==> src/rtl/uart_tx_frame.sv <==
// -----------------------------------------------------------------------------
// uart_tx_frame
//
// UART transmitter. It serialises one frame per accepted request:
//   1 start bit (0), DATA_BITS data bits LSB first, 1 parity bit, 1 stop bit (1).
// The bit period comes from an internal counter, so no external baud tick is
// needed. All outputs come straight from flops, so tx cannot glitch.
//
// Parameters
//   CLK_DIV     clk cycles per bit period (>= 2)
//   DATA_BITS   data bits per frame (1..8)
//   PARITY_ODD  0 = even parity, 1 = odd parity
//
// Ports
//   clk      in   system clock, rising edge
//   reset    in   asynchronous, active-high reset
//   start    in   send request, accepted only while ready is high
//   data_in  in   payload, captured in the accepting cycle only
//   ready    out  high in IDLE, when a start request will be accepted
//   busy     out  high while a frame is being shifted out (always !ready)
//   tx       out  serial line, idle high
//   done     out  one-cycle pulse in the first IDLE cycle after a stop bit
// -----------------------------------------------------------------------------
module uart_tx_frame #(
    parameter int CLK_DIV    = 5208,
    parameter int DATA_BITS  = 7,
    parameter int PARITY_ODD = 0
) (
    input  logic                 clk,
    input  logic                 reset,
    input  logic                 start,
    input  logic [DATA_BITS-1:0] data_in,
    output logic                 ready,
    output logic                 busy,
    output logic                 tx,
    output logic                 done
);

    localparam int CNT_W = (CLK_DIV > 1) ? $clog2(CLK_DIV) : 1;
    localparam int IDX_W = (DATA_BITS > 1) ? $clog2(DATA_BITS) : 1;

    localparam logic [CNT_W-1:0] CNT_LAST = CNT_W'(CLK_DIV - 1);
    localparam logic [IDX_W-1:0] IDX_LAST = IDX_W'(DATA_BITS - 1);
    localparam logic             PAR_INV  = (PARITY_ODD != 0) ? 1'b1 : 1'b0;

    typedef enum logic [2:0] {
        ST_IDLE   = 3'd0,
        ST_START  = 3'd1,
        ST_DATA   = 3'd2,
        ST_PARITY = 3'd3,
        ST_STOP   = 3'd4
    } state_t;

    // Parity bit for a payload: XOR of all bits, inverted for odd parity.
    function automatic logic parity_bit(input logic [DATA_BITS-1:0] d,
                                        input logic                 odd);
        return (^d) ^ odd;
    endfunction

    state_t                 state_q, state_d;
    logic [CNT_W-1:0]       cnt_q,   cnt_d;
    logic [IDX_W-1:0]       idx_q,   idx_d;
    logic [DATA_BITS-1:0]   shreg_q, shreg_d;
    logic                   par_q,   par_d;
    logic                   tx_q,    tx_d;
    logic                   ready_q, ready_d;
    logic                   busy_q,  busy_d;
    logic                   done_q,  done_d;
    logic                   bit_end;

    assign bit_end = (cnt_q == CNT_LAST);

    // Next-state, datapath and registered-output computation.
    always_comb begin
        state_d = state_q;
        cnt_d   = cnt_q;
        idx_d   = idx_q;
        shreg_d = shreg_q;
        par_d   = par_q;
        done_d  = 1'b0;

        case (state_q)
            ST_IDLE: begin
                if (start) begin
                    state_d = ST_START;
                    shreg_d = data_in;
                    par_d   = parity_bit(data_in, PAR_INV);
                    idx_d   = '0;
                    cnt_d   = '0;
                end else begin
                    cnt_d   = '0;
                end
            end

            ST_START: begin
                if (bit_end) begin
                    cnt_d   = '0;
                    state_d = ST_DATA;
                end else begin
                    cnt_d   = cnt_q + CNT_W'(1);
                end
            end

            ST_DATA: begin
                if (bit_end) begin
                    cnt_d   = '0;
                    // Shift after every data bit; the parity bit does not
                    // come from the shift register, so the last shift is harmless.
                    shreg_d = shreg_q >> 1;
                    if (idx_q == IDX_LAST) begin
                        state_d = ST_PARITY;
                    end else begin
                        idx_d   = idx_q + IDX_W'(1);
                    end
                end else begin
                    cnt_d   = cnt_q + CNT_W'(1);
                end
            end

            ST_PARITY: begin
                if (bit_end) begin
                    cnt_d   = '0;
                    state_d = ST_STOP;
                end else begin
                    cnt_d   = cnt_q + CNT_W'(1);
                end
            end

            ST_STOP: begin
                if (bit_end) begin
                    cnt_d   = '0;
                    state_d = ST_IDLE;
                    done_d  = 1'b1;
                end else begin
                    cnt_d   = cnt_q + CNT_W'(1);
                end
            end

            default: begin
                state_d = ST_IDLE;
                cnt_d   = '0;
                idx_d   = '0;
            end
        endcase

        // Outputs are decoded from the next state so that the registered
        // copies line up with the state they describe.
        case (state_d)
            ST_IDLE:   tx_d = 1'b1;
            ST_START:  tx_d = 1'b0;
            ST_DATA:   tx_d = shreg_d[0];
            ST_PARITY: tx_d = par_d;
            ST_STOP:   tx_d = 1'b1;
            default:   tx_d = 1'b1;
        endcase

        ready_d = (state_d == ST_IDLE) ? 1'b1 : 1'b0;
        busy_d  = ~ready_d;
    end

    // State machine, datapath and output registers.
    always_ff @(posedge clk or posedge reset) begin
        if (reset) begin
            state_q <= ST_IDLE;
            cnt_q   <= '0;
            idx_q   <= '0;
            shreg_q <= '0;
            par_q   <= 1'b0;
            tx_q    <= 1'b1;
            ready_q <= 1'b1;
            busy_q  <= 1'b0;
            done_q  <= 1'b0;
        end else begin
            state_q <= state_d;
            cnt_q   <= cnt_d;
            idx_q   <= idx_d;
            shreg_q <= shreg_d;
            par_q   <= par_d;
            tx_q    <= tx_d;
            ready_q <= ready_d;
            busy_q  <= busy_d;
            done_q  <= done_d;
        end
    end

    assign tx    = tx_q;
    assign ready = ready_q;
    assign busy  = busy_q;
    assign done  = done_q;

endmodule

==> config.mk <==
export PLATFORM = asap7
export DESIGN_NAME = uart_tx_frame
export DESIGN_NICKNAME = d
export VERILOG_FILES = /design/src/rtl/uart_tx_frame.sv
export SDC_FILE = /design/constraint.sdc
export NUM_CORES = 1
export LEC_CHECK = 0
export ABC_AREA = 1
export ABC_CLOCK_PERIOD_IN_PS = 360
export BUFFER_PORTS_ARGS = -buffer_cell BUFx2_ASAP7_75t_R
export CORE_MARGIN = 0.75
export CORE_UTILIZATION = 36
export CORNER = BC
export CTS_CLUSTER_SIZE = 16
export DETAILED_ROUTE_END_ITERATION = 8
export GPL_TIMING_DRIVEN = 0
export PLACE_DENSITY = 0.64
export SYNTH_ARGS = -nofsm -noshare
export SYNTH_HDL_FRONTEND = slang
export SYNTH_SLANG_ARGS = --single-unit
==> constraint.sdc <==
# times in ps, capacitances in fF
create_clock -name clk -period 360 [get_ports clk]
set_clock_uncertainty 15 [all_clocks]
set_input_delay 72 -clock clk [delete_from_list [all_inputs] [get_ports clk]]
set_output_delay 72 -clock clk [all_outputs]
set_load 3 [all_outputs]
==> out/metrics.yaml, run 1 <==
timing:
  setup_viol: 0
  max_slew_margin_pct: 39.26
  rsz0062_at_grt: "false"
  maxSlewViolCount: 0
  period_share_pct: 63.97
  worst_pin_slew_ps: 194.4
  final.min_clock_period_ps: 230.3
  fmaxAchievable_mhz: 4342
  final-hold-violation-count: 0
  tns_ps: 0
die:
  start_util_pct: 36.71
  dieArea_um2: 111.9
  fp.coreArea_um2: 80.83
  num_rows: 33
  die_h_um: 10.58
  boundaryPins: 14
  die_w_um: 10.58
clock_network:
  clkSinkCount: 31
  postCtsSetupBuffers: 0
  cts_hold_buffers: 0
  cts_made_buffers: 5
  cts_resized: 0
  clk_latency_ps: 37
  h-tree-depth: 2
  clock_path_buffers: 2
  cts.clk_slew.worst_paths_ps: 22
  ctsRootBufferMaster: "BUFx2"
  cts_tree: "built"
cells_and_area:
  final_cells: 333
  drive_gt1_share_pct: 28.84
  register_area_um2: 11.75
  nets: 276
  antenna_cells: 0
  multi_input_area_um2: 15.43
  syn2layout_area_growth_pct: 16.76
  fill_cells: 431
logic_synthesis:
  synth-compound-area-share_pct: 12.14
  synth_comb_area_leader: "simple AND/OR/NAND/NOR gates"
  netlist_area_um2: 29.67
  synth_cell_type_count: 31
  ys_ff_latch: 31
  yosysWarningCount: 1
  syn_area_per_cell_um2: 0.1374
  synth_xor_area_share_pct: 3.243
  seq_area_frac_synth_pct: 39.61
  synthAdderAreaFrac_pct: 0
  ys_top_cells_by_count: "31 x DFFASRHQNx1, 30 x INVx1, 29 x NOR2x1"
  syn_inst: 216
  yosysTopAreaCellShare_pct: 39.61
  synthSimpleGateAreaFrac_pct: 36.61
  synthArstFlopShare_pct: 100.0
  ys.flop_type: "DFFASRHQNx1"
  synthMostInstantiatedCell: "DFFASRHQNx1"
  yosysTopAreaCell: "DFFASRHQNx1"
  yosys-top-cells-area: "DFFASRHQNx1 40%, NOR2x1 8.6%, NAND2x1 6.5%"
detailed_routing:
  dr.pass1.iters: 2
  drtAntennaViolNets: 0
  drt-total-wl_um: 439
  route.vias.total: 1828
  wl_m2_um: 182
  vias_per_cell: 5.489
  drtIter0Drc: 23
  route.m3.wl_um: 217
  remaining_drc_errors: 0
  avgRoutedWirePerCell_um: 1.318
  wl_m4_um: 29
grt:
  grt_pass1_vias: 1723
  gr-total-overflow: 0
  track_usage_pct: 5.337
  grt_max_degree: 32
  grt_pass1_wl_um: 760
pwr:
  p_leak_nw: 19.00
  power.density_mw_per_mm2: 5664
  ir_drop_mv: 1.319
placement:
  gp_congestion: 0.5306
  placement.io_buffers: 13
  placedCellCount: 325
  dpl.hpwl_um: 346.4
worst_setup_path:
  worst-path-max-fanout: 9
  critPathRequiredTime_ps: 380
  crit_path_start_kind: "register"
  crit_type: "register to register"
  cp-end-kind: "register"
  r2r_start: "state_q[2]"
  worstSetupStartpoint: "state_q[2]"
  cp.arrival_ps: 250
job:
  drv_cap: 0
hold_path:
  hp-class: "register to register"
  min_from: "shreg_q[0]"
run_status:
  status: "complete, no violations"
[cell type report]
type,instances,share of cell area (%)
timing repair buffer,13,2.736
multi-input combinational,140,44.53
clock buffer,8,2.273
inverter,42,6.397
tie,31,3.914
tap,66,5.556
buffer,2,0.6734
sequential,31,33.92
[power by group]
group	switching (mW)	internal [mW]
clock network	0.0441	0.0470
logic	0.00904	0.00634
registers	0	0.0897
[flip-flops by register name, indices dropped and copies added (netlist names)]
name and count:
ready 1, idx_q 3, cnt_q 13, shreg_q 7, par_q 1, tx 1, state_q 3, done 1
busy 1
[per-stage QoR]
stage / instance area (um2) / power, mW / setup slack (ps) / hold slack (ps) / utilization [%]
after global placement: 33.85 / 0.1081 / 134.1 / 22.66 / 41.88
after floorplan: 30.98 / 0.1045 / 148.4 / 20.75 / -
after CTS: 34.64 / 0.1983 / 128.5 / 22.46 / 42.86
final: 34.64 / 0.1962 / 129.7 / 22.11 / 42.86
after detailed placement: 33.85 / 0.1081 / 132.9 / 22.32 / 41.88
after global routing: 34.64 / 0.2024 / 122.9 / 23.14 / 42.86
[critical path: stages, from the launching register on]
cell and delay, ps:
DFFASRHQNx1 61, NAND3x2 38, INVx4 13, OR3x2 32, NAND2x2 20, INVx2 14, OA21x2 16, AND2x4 13
[cells by family after synthesis]
kind of cell           Yosys count
buffers and inverters           44
flip-flops                      31
XOR/XNOR                         6
AND/OR/NAND/NOR                101
AO/OA/AOI/OAI                   33
other                            1
[per-layer routing]
layer	up-vias	track usage, %	share of wire (%)
M3	79	10.52	49
M6	0	0	0
M7	-	0	0
M4	13	1.827	6.6
M1	743	-	-
M5	0	1.446	1.8
M2	993	12.20	41
[path summary, 6_finish.rpt]
check / end / slack, ps / depth (start not counted)
worst max register to register: cnt_q[10] / 130 / 7
worst min-delay path: shreg_q[0] / 22 / 1
worst min register to register: shreg_q[0] / 22 / 1
max in group asynchronous: tx / 201 / 2
min in group asynchronous: done / 67 / 2
worst max-delay path: cnt_q[10] / 130 / 7
[layout by cell type (no fill, tap or decap), types with 4 or more instances in the layout]
cell type / Yosys / layout
BUFx2: 0 / 19
AOI21x1: 6 / 6
TIEHIx1: 1 / 31
INVx2: 5 / 5
OR2x2: 5 / 5
NAND2x1: 22 / 22
NOR3x1: 4 / 4
XOR2x2: 5 / 5
INVx1: 30 / 30
NAND2x2: 8 / 8
NOR2x1: 29 / 29
OA21x2: 5 / 5
AO32x1: 5 / 5
AND3x1: 11 / 11
OAI21x1: 10 / 10
INVx4: 5 / 5
AO21x1: 6 / 6
NOR2x2: 5 / 5
AND2x2: 6 / 6
DFFASRHQNx1: 31 / 31
Note: power is estimated with default switching activity, not from simulation.
==> run 2: changes to the inputs <==
--- a/config.mk
+++ b/config.mk
@@ -6,7 +6,7 @@
 export NUM_CORES = 1
 export LEC_CHECK = 0
 export ABC_AREA = 1
-export ABC_CLOCK_PERIOD_IN_PS = 360
+export ABC_CLOCK_PERIOD_IN_PS = 190
 export BUFFER_PORTS_ARGS = -buffer_cell BUFx2_ASAP7_75t_R
 export CORE_MARGIN = 0.75
 export CORE_UTILIZATION = 36
@@ -14,7 +14,7 @@
 export CTS_CLUSTER_SIZE = 16
 export DETAILED_ROUTE_END_ITERATION = 8
 export GPL_TIMING_DRIVEN = 0
-export PLACE_DENSITY = 0.64
+export PLACE_DENSITY = 0.66
 export SYNTH_ARGS = -nofsm -noshare
 export SYNTH_HDL_FRONTEND = slang
 export SYNTH_SLANG_ARGS = --single-unit
==> constraint.sdc (replaced) <==
# times in ps, capacitances in fF
create_clock -name clk -period 190 [get_ports clk]
set_clock_uncertainty 15 [all_clocks]
set_input_delay 38 -clock clk [delete_from_list [all_inputs] [get_ports clk]]
set_output_delay 38 -clock clk [all_outputs]
set_load 3 [all_outputs]
==> run 2 against run 1 <==
Compared with the run above:
- the run now ends with negative setup slack unresolved
- critical path depth up 5
- register-to-register slack worse by 150 ps
- setup slack worse by 150 ps
- sequential share of layout area down 4.9 points
- total power up 120%
- first-iteration DRC count up 48%
==> out/metrics.yaml, run 2 (synthesis gave the netlist of run 1 again) <==
worst_setup_path:
  worst-path-max-fanout: 3
  cp_cell_sequence: "INVx4 -> NAND2x2 -> NOR2x2 -> NAND2x2 -> INVx3 -> NAND2x2 -> NAND2x2 -> NAND2x2 -> INVx2 -> OAI21x1 -> NOR2x2 -> INVx4"
  critPathRequiredTime_ps: 200
  crit_path_start_kind: "register"
  crit_type: "register to register"
  critPathMostFrequentCell: "NAND2x2"
  slowest_stage: "DFFASRHQNx1"
  worstRegToRegCells: 12
  cp-end-kind: "register"
  max_stage_delay_ps: 53
  cp.arrival_ps: 216
timing:
  period_share_pct: 108.9
  worst_pin_slew_ps: 205.0
  final.min_clock_period_ps: 206.9
  final-hold-violation-count: 0
  timing.final.ws_setup_ps: -16.89
  setup_viol: 18
  max_slew_margin_pct: 35.93
  fmaxAchievable_mhz: 4833
  rsz0062_at_grt: "true"
  maxSlewViolCount: 0
clock_network:
  cts_made_buffers: 5
  clkSinkCount: 31
  h-tree-depth: 2
  cts.clk_slew.worst_paths_ps: 25
  ctsRootBufferMaster: "BUFx2"
  clk_latency_ps: 38
  clock_path_buffers: 2
  cts_tree: "built"
detailed_routing:
  avgRoutedWirePerCell_um: 1.361
  wl_m2_um: 200
  dr.pass1.iters: 2
  top_layer: "M5"
  wl_m4_um: 27
  vias_per_cell: 5.496
  route.m3.wl_um: 280
  drtAntennaViolNets: 0
  drtIter0Drc: 34
  drt-total-wl_um: 516
  remaining_drc_errors: 0
  route.vias.total: 2083
cells_and_area:
  nets: 322
  final_util_pct: 50.16
  drive_gt1_share_pct: 43.45
  final_cell_mix: "35 x BUFx3, 31 x DFFASRHQNx1, 31 x TIEHIx1, 28 x INVx1, 24 x NOR2x1"
  top_regs: "cnt_q x13, shreg_q x7"
  top_register: "cnt_q"
  layout_commonest_cell: "BUFx3"
  syn2layout_area_growth_pct: 36.66
  antenna_cells: 0
  largest_register_ffs: 13
pwr:
  power.density_mw_per_mm2: 10660
  p_int_mw: 0.3239
  p_comb_share_pct: 7.0
  ir_drop_mv: 3.428
  power.share.switching_pct: 25.08
  power.switching_mw: 0.1084
  clkPwrFrac_pct: 53.7
  seqPwrFrac_pct: 39.3
  fin_total_pwr_mw: 0.4324
  p_leak_nw: 27.61
job:
  drv_cap: 0
die:
  dieArea_um2: 111.9
  die_w_um: 10.58
  die_h_um: 10.58
  fp.coreArea_um2: 80.83
  start_util_pct: 36.71
  boundaryPins: 14
  num_rows: 33
hold_path:
  min_path_cells: 3
  hp-class: "input pin to register"
run_status:
  status: "finished, violations left"
  violations: "negative setup slack"
grt:
  track_usage_pct: 6.059
  grt_pass1_wl_um: 871
  grt_pass1_vias: 2007
  gr-total-overflow: 0
  grt_max_degree: 32
placement:
  dpl.hpwl_um: 350.5
  placement.io_buffers: 13
  gp_congestion: 0.5442
-- run 2: cell count changes in the layout (fill, tap and decap cells not counted), sizes merged --
cell	change
BUF	+46
-- run 2: area by class of cell --
cell class	count	area, um2
multi-input combinational	140	16.23
buffer	1	0.1458
clock buffer	8	1.064
tap	66	1.925
inverter	42	2.274
sequential	31	11.75
tie	31	1.356
timing repair buffer	60	5.803
fill	416	40.28
-- run 2: worst max-delay path, delay by kind of cell (launching register included) --
kind	cells	cell delay, ps
AOI/OAI and AO/OA	1	10
buffers and inverters	4	29
and+or+nand+nor	7	84
DFF	1	53
-- run 2: per-layer routing --
layer,vias to the layer above,track usage [%]
M1,833,-
M2,1172,13.39
M6,0,0
M3,66,12.91
M7,-,0
M4,12,1.754
M5,0,1.180
-- run 2: path summary, 6_finish.rpt --
path / end / from / slack, ps
worst max-delay path: busy / cnt_q[10] / -17
worst min-delay path: shreg_q[4] / data_in[4] / 9
worst max register to register: busy / cnt_q[10] / -17
worst min register to register: shreg_q[0] / shreg_q[0] / 25
max in group asynchronous: ready / reset / 53
min in group asynchronous: cnt_q[6] / reset / 35
-- run 2: per-stage QoR --
stage	instances	instance area (um2)	worst slack (ps)	hold slack (ps)	TNS, ps
after detailed placement	325	33.99	-36.45	23.30	-455.2
after CTS	370	39.25	-19.09	9.205	-184.0
final	379	40.55	-16.89	8.606	-179.9
after global routing	379	40.55	-26.46	7.523	-324.5
after global placement	325	33.99	-35.35	22.66	-440.6
after floorplan	246	31.11	-18.58	20.75	-163.7
-- run 2: repair_timing --
action                                 4_1_cts  5_1_grt
setup endpoints to repair                   25       25
setup buffers                               37        9
pin swaps                                   22       22
endpoints found under the hold margin        1        0
gates resized for setup                     13        7
cloned                                       0        0
hold buffers                                 1        0
-- run 2: power by group through the flow --
stage | Sequential (mW) | Clock, mW | Combinational, mW
2_1_floorplan | 0.175 | 0 | 0.0226
3_3_place_gp | 0.176 | 0 | 0.0293
3_5_place_dp | 0.176 | 0 | 0.0296
4_1_cts | 0.170 | 0.234 | 0.0301
5_1_grt | 0.170 | 0.242 | 0.0320
6_report | 0.170 | 0.232 | 0.0302
==> run 3: changes to the inputs <==
--- a/config.mk
+++ b/config.mk
@@ -13,7 +13,7 @@
 export CORNER = BC
 export CTS_CLUSTER_SIZE = 16
 export DETAILED_ROUTE_END_ITERATION = 8
-export GPL_TIMING_DRIVEN = 0
+export GPL_TIMING_DRIVEN = 1
 export PLACE_DENSITY = 0.66
 export SYNTH_ARGS = -nofsm -noshare
 export SYNTH_HDL_FRONTEND = slang
==> run 3 against run 2 <==
Compared with the run above:
- the flow still finishes with violations (negative setup slack)
- clock-buffer cell count shrank 1
- setup slack gained 3.7 ps
- die area is the same
- first-iteration DRC count shrank 24%
- fmax grew 1.8%
- largest power group unchanged
- largest cell class unchanged
- utilization shrank 0.23 points
- critical endpoint is now shreg_q[5]
- highest routed layer unchanged
- hold slack lost 8.1 ps
==> out/metrics.yaml, run 3 (synthesis gave the netlist of run 1 again) <==
pwr:
  seqPwrFrac_pct: 43.7
  p_comb_share_pct: 8.3
  power.share.switching_pct: 27.50
  ir_drop_mv: 3.701
  power.switching_mw: 0.1066
  power.density_mw_per_mm2: 9607
  clkPwrFrac_pct: 48.0
  p_int_mw: 0.2811
  p_leak_nw: 26.83
worst_setup_path:
  crit_type: "register to register"
  critPathMostFrequentCell: "NAND2x2"
  cp_cell_sequence: "INVx4 -> NAND2x2 -> NOR2x2 -> NAND2x2 -> INVx3 -> NAND2x2 -> AOI21x1 -> BUFx6f -> NOR2x1 -> OR2x2"
  crit_buf_inv: 3
  crit_path_start_kind: "register"
  slowest_stage: "DFFASRHQNx1"
  critPathRequiredTime_ps: 200
  worst-path-max-fanout: 6
  cp_top_family: "simple AND/OR/NAND/NOR gates"
  cp.arrival_ps: 213
  worstRegToRegCells: 10
  cp-end-kind: "register"
  max_stage_delay_ps: 53
  rrSetupSlack_ps: -13
  worstReg2RegEnd: "shreg_q[5]"
  worstSetupStartpoint: "cnt_q[10]"
  r2r_start: "cnt_q[10]"
grt:
  gr-total-overflow: 0
  track_usage_pct: 6.008
  grt_max_degree: 15
  grt_pass1_wl_um: 851
  grt_pass1_vias: 2066
job:
  drv_cap: 0
timing:
  timing.final.ws_setup_ps: -13.21
  max_slew_margin_pct: 73.34
  fmaxAchievable_mhz: 4921
  period_share_pct: 107.0
  maxSlewViolCount: 0
  setup_viol: 20
  worst_pin_slew_ps: 85.32
  final-hold-violation-count: 0
  final.min_clock_period_ps: 203.2
  rsz0062_at_grt: "true"
detailed_routing:
  dr.pass1.iters: 2
  wl_m4_um: 25
  route.m3.wl_um: 248
  drtIter0Drc: 26
  drtAntennaViolNets: 0
  remaining_drc_errors: 0
  route.vias.total: 2051
  avgRoutedWirePerCell_um: 1.254
  vias_per_cell: 5.259
  top_layer: "M5"
  wl_m2_um: 205
  drt-total-wl_um: 489
die:
  die_h_um: 10.58
  num_rows: 33
  die_w_um: 10.58
  start_util_pct: 36.71
  boundaryPins: 14
  fp.coreArea_um2: 80.83
  dieArea_um2: 111.9
placement:
  placement.io_buffers: 13
  gp_congestion: 0.5569
  pre_cts_ws_ps: -13.81
  dpl.hpwl_um: 409.2
cells_and_area:
  syn2layout_area_growth_pct: 36.02
  fill_cells: 422
  top_regs: "cnt_q x13, shreg_q x7"
  final_cell_mix: "52 x BUFx3, 31 x DFFASRHQNx1, 31 x TIEHIx1, 29 x INVx1, 24 x NOR2x1"
  top_register: "cnt_q"
  final_util_pct: 49.93
  nets: 333
  drive_gt1_share_pct: 43.83
  register_area_um2: 11.75
  layout_commonest_cell: "BUFx3"
  multi_input_area_um2: 15.79
  largest_register_ffs: 13
  antenna_cells: 0
clock_network:
  cts_tree: "built"
  h-tree-depth: 2
  clkSinkCount: 31
  clk_latency_ps: 38
  cts_made_buffers: 5
  cts.clk_slew.worst_paths_ps: 23
  clock_path_buffers: 2
  ctsRootBufferMaster: "BUFx2"
hold_path:
  hp-class: "input pin to asynchronous set/reset pin"
run_status:
  violations: "negative setup slack"
  status: "finished, violations left"
==> run 3: cell types whose count changed in the layout (fill, tap and decap cells not counted) <==
cell and change:
BUFx3 +17, INVx1 +1, NOR3x1 +2, BUFx12 -2, AND3x1 +1, BUFx12f -1, NAND2x2 -1, BUFx6f -5
AND3x4 -1, NAND2x1 +1, NOR3x2 -2, BUFx8 +1
==> run 3: power groups by stage <==
stage	Sequential [mW]	Clock (mW)	Combinational (mW)
after floorplan	0.175	0	0.0226
after global placement	0.175	0	0.0318
after detailed placement	0.175	0	0.0320
after CTS	0.170	0.189	0.0324
after global routing	0.170	0.196	0.0340
final	0.170	0.186	0.0322
==> run 3: layout make-up <==
type | count | share of cell area [%]
Multi-Input combinational cell | 140 | 39.13
Inverter | 42 | 5.564
Tap cell | 66 | 4.769
Clock buffer | 7 | 1.915
Tie cell | 31 | 3.360
Clock inverter | 1 | 0.1806
Timing Repair Buffer | 72 | 15.97
Sequential cell | 31 | 29.12
==> run 3: worst max-delay path by stage <==
stage / slack (ps) / cells after the start / end
after floorplan: -19 / 8 / cnt_q[10]
after global placement: -11 / 12 / busy
after detailed placement: -14 / 12 / busy
after CTS: -13 / 11 / busy
after global routing: -19 / 10 / shreg_q[3]
final: -13 / 10 / shreg_q[5]
==> run 3: per-layer routing <==
layer	global-route usage [%]	vias to the layer above
M2	13.51	1136
M3	12.29	45
M5	1.865	0
M1	-	856
M7	0	-
M6	0	0
M4	1.499	14
==> run 3: per-stage QoR <==
step | instance area (um2) | hold slack (ps) | total power, mW | setup TNS, ps | std cells
6_report | 40.36 | 0.4733 | 0.3877 | -140.7 | 390
5_1_grt | 40.36 | 0.4542 | 0.3995 | -276.4 | 390
4_1_cts | 40.11 | 1.055 | 0.3905 | -138.4 | 388
3_5_place_dp | 38.24 | 23.18 | 0.2072 | -77.67 | 373
3_3_place_gp | 38.24 | 22.75 | 0.2071 | -75.78 | 373
2_1_floorplan | 31.11 | 20.75 | 0.1980 | -163.7 | 246
==> run 3: what timing repair did <==
| action | 4_1_cts | 5_1_grt |
|---|---|---|
| setup buffers | 6 | 2 |
| hold endpoints to repair | 1 | 0 |
| hold buffers | 1 | 0 |
| setup endpoints to repair | 20 | 23 |
| pin swaps | 12 | 13 |
| resized for setup | 6 | 2 |
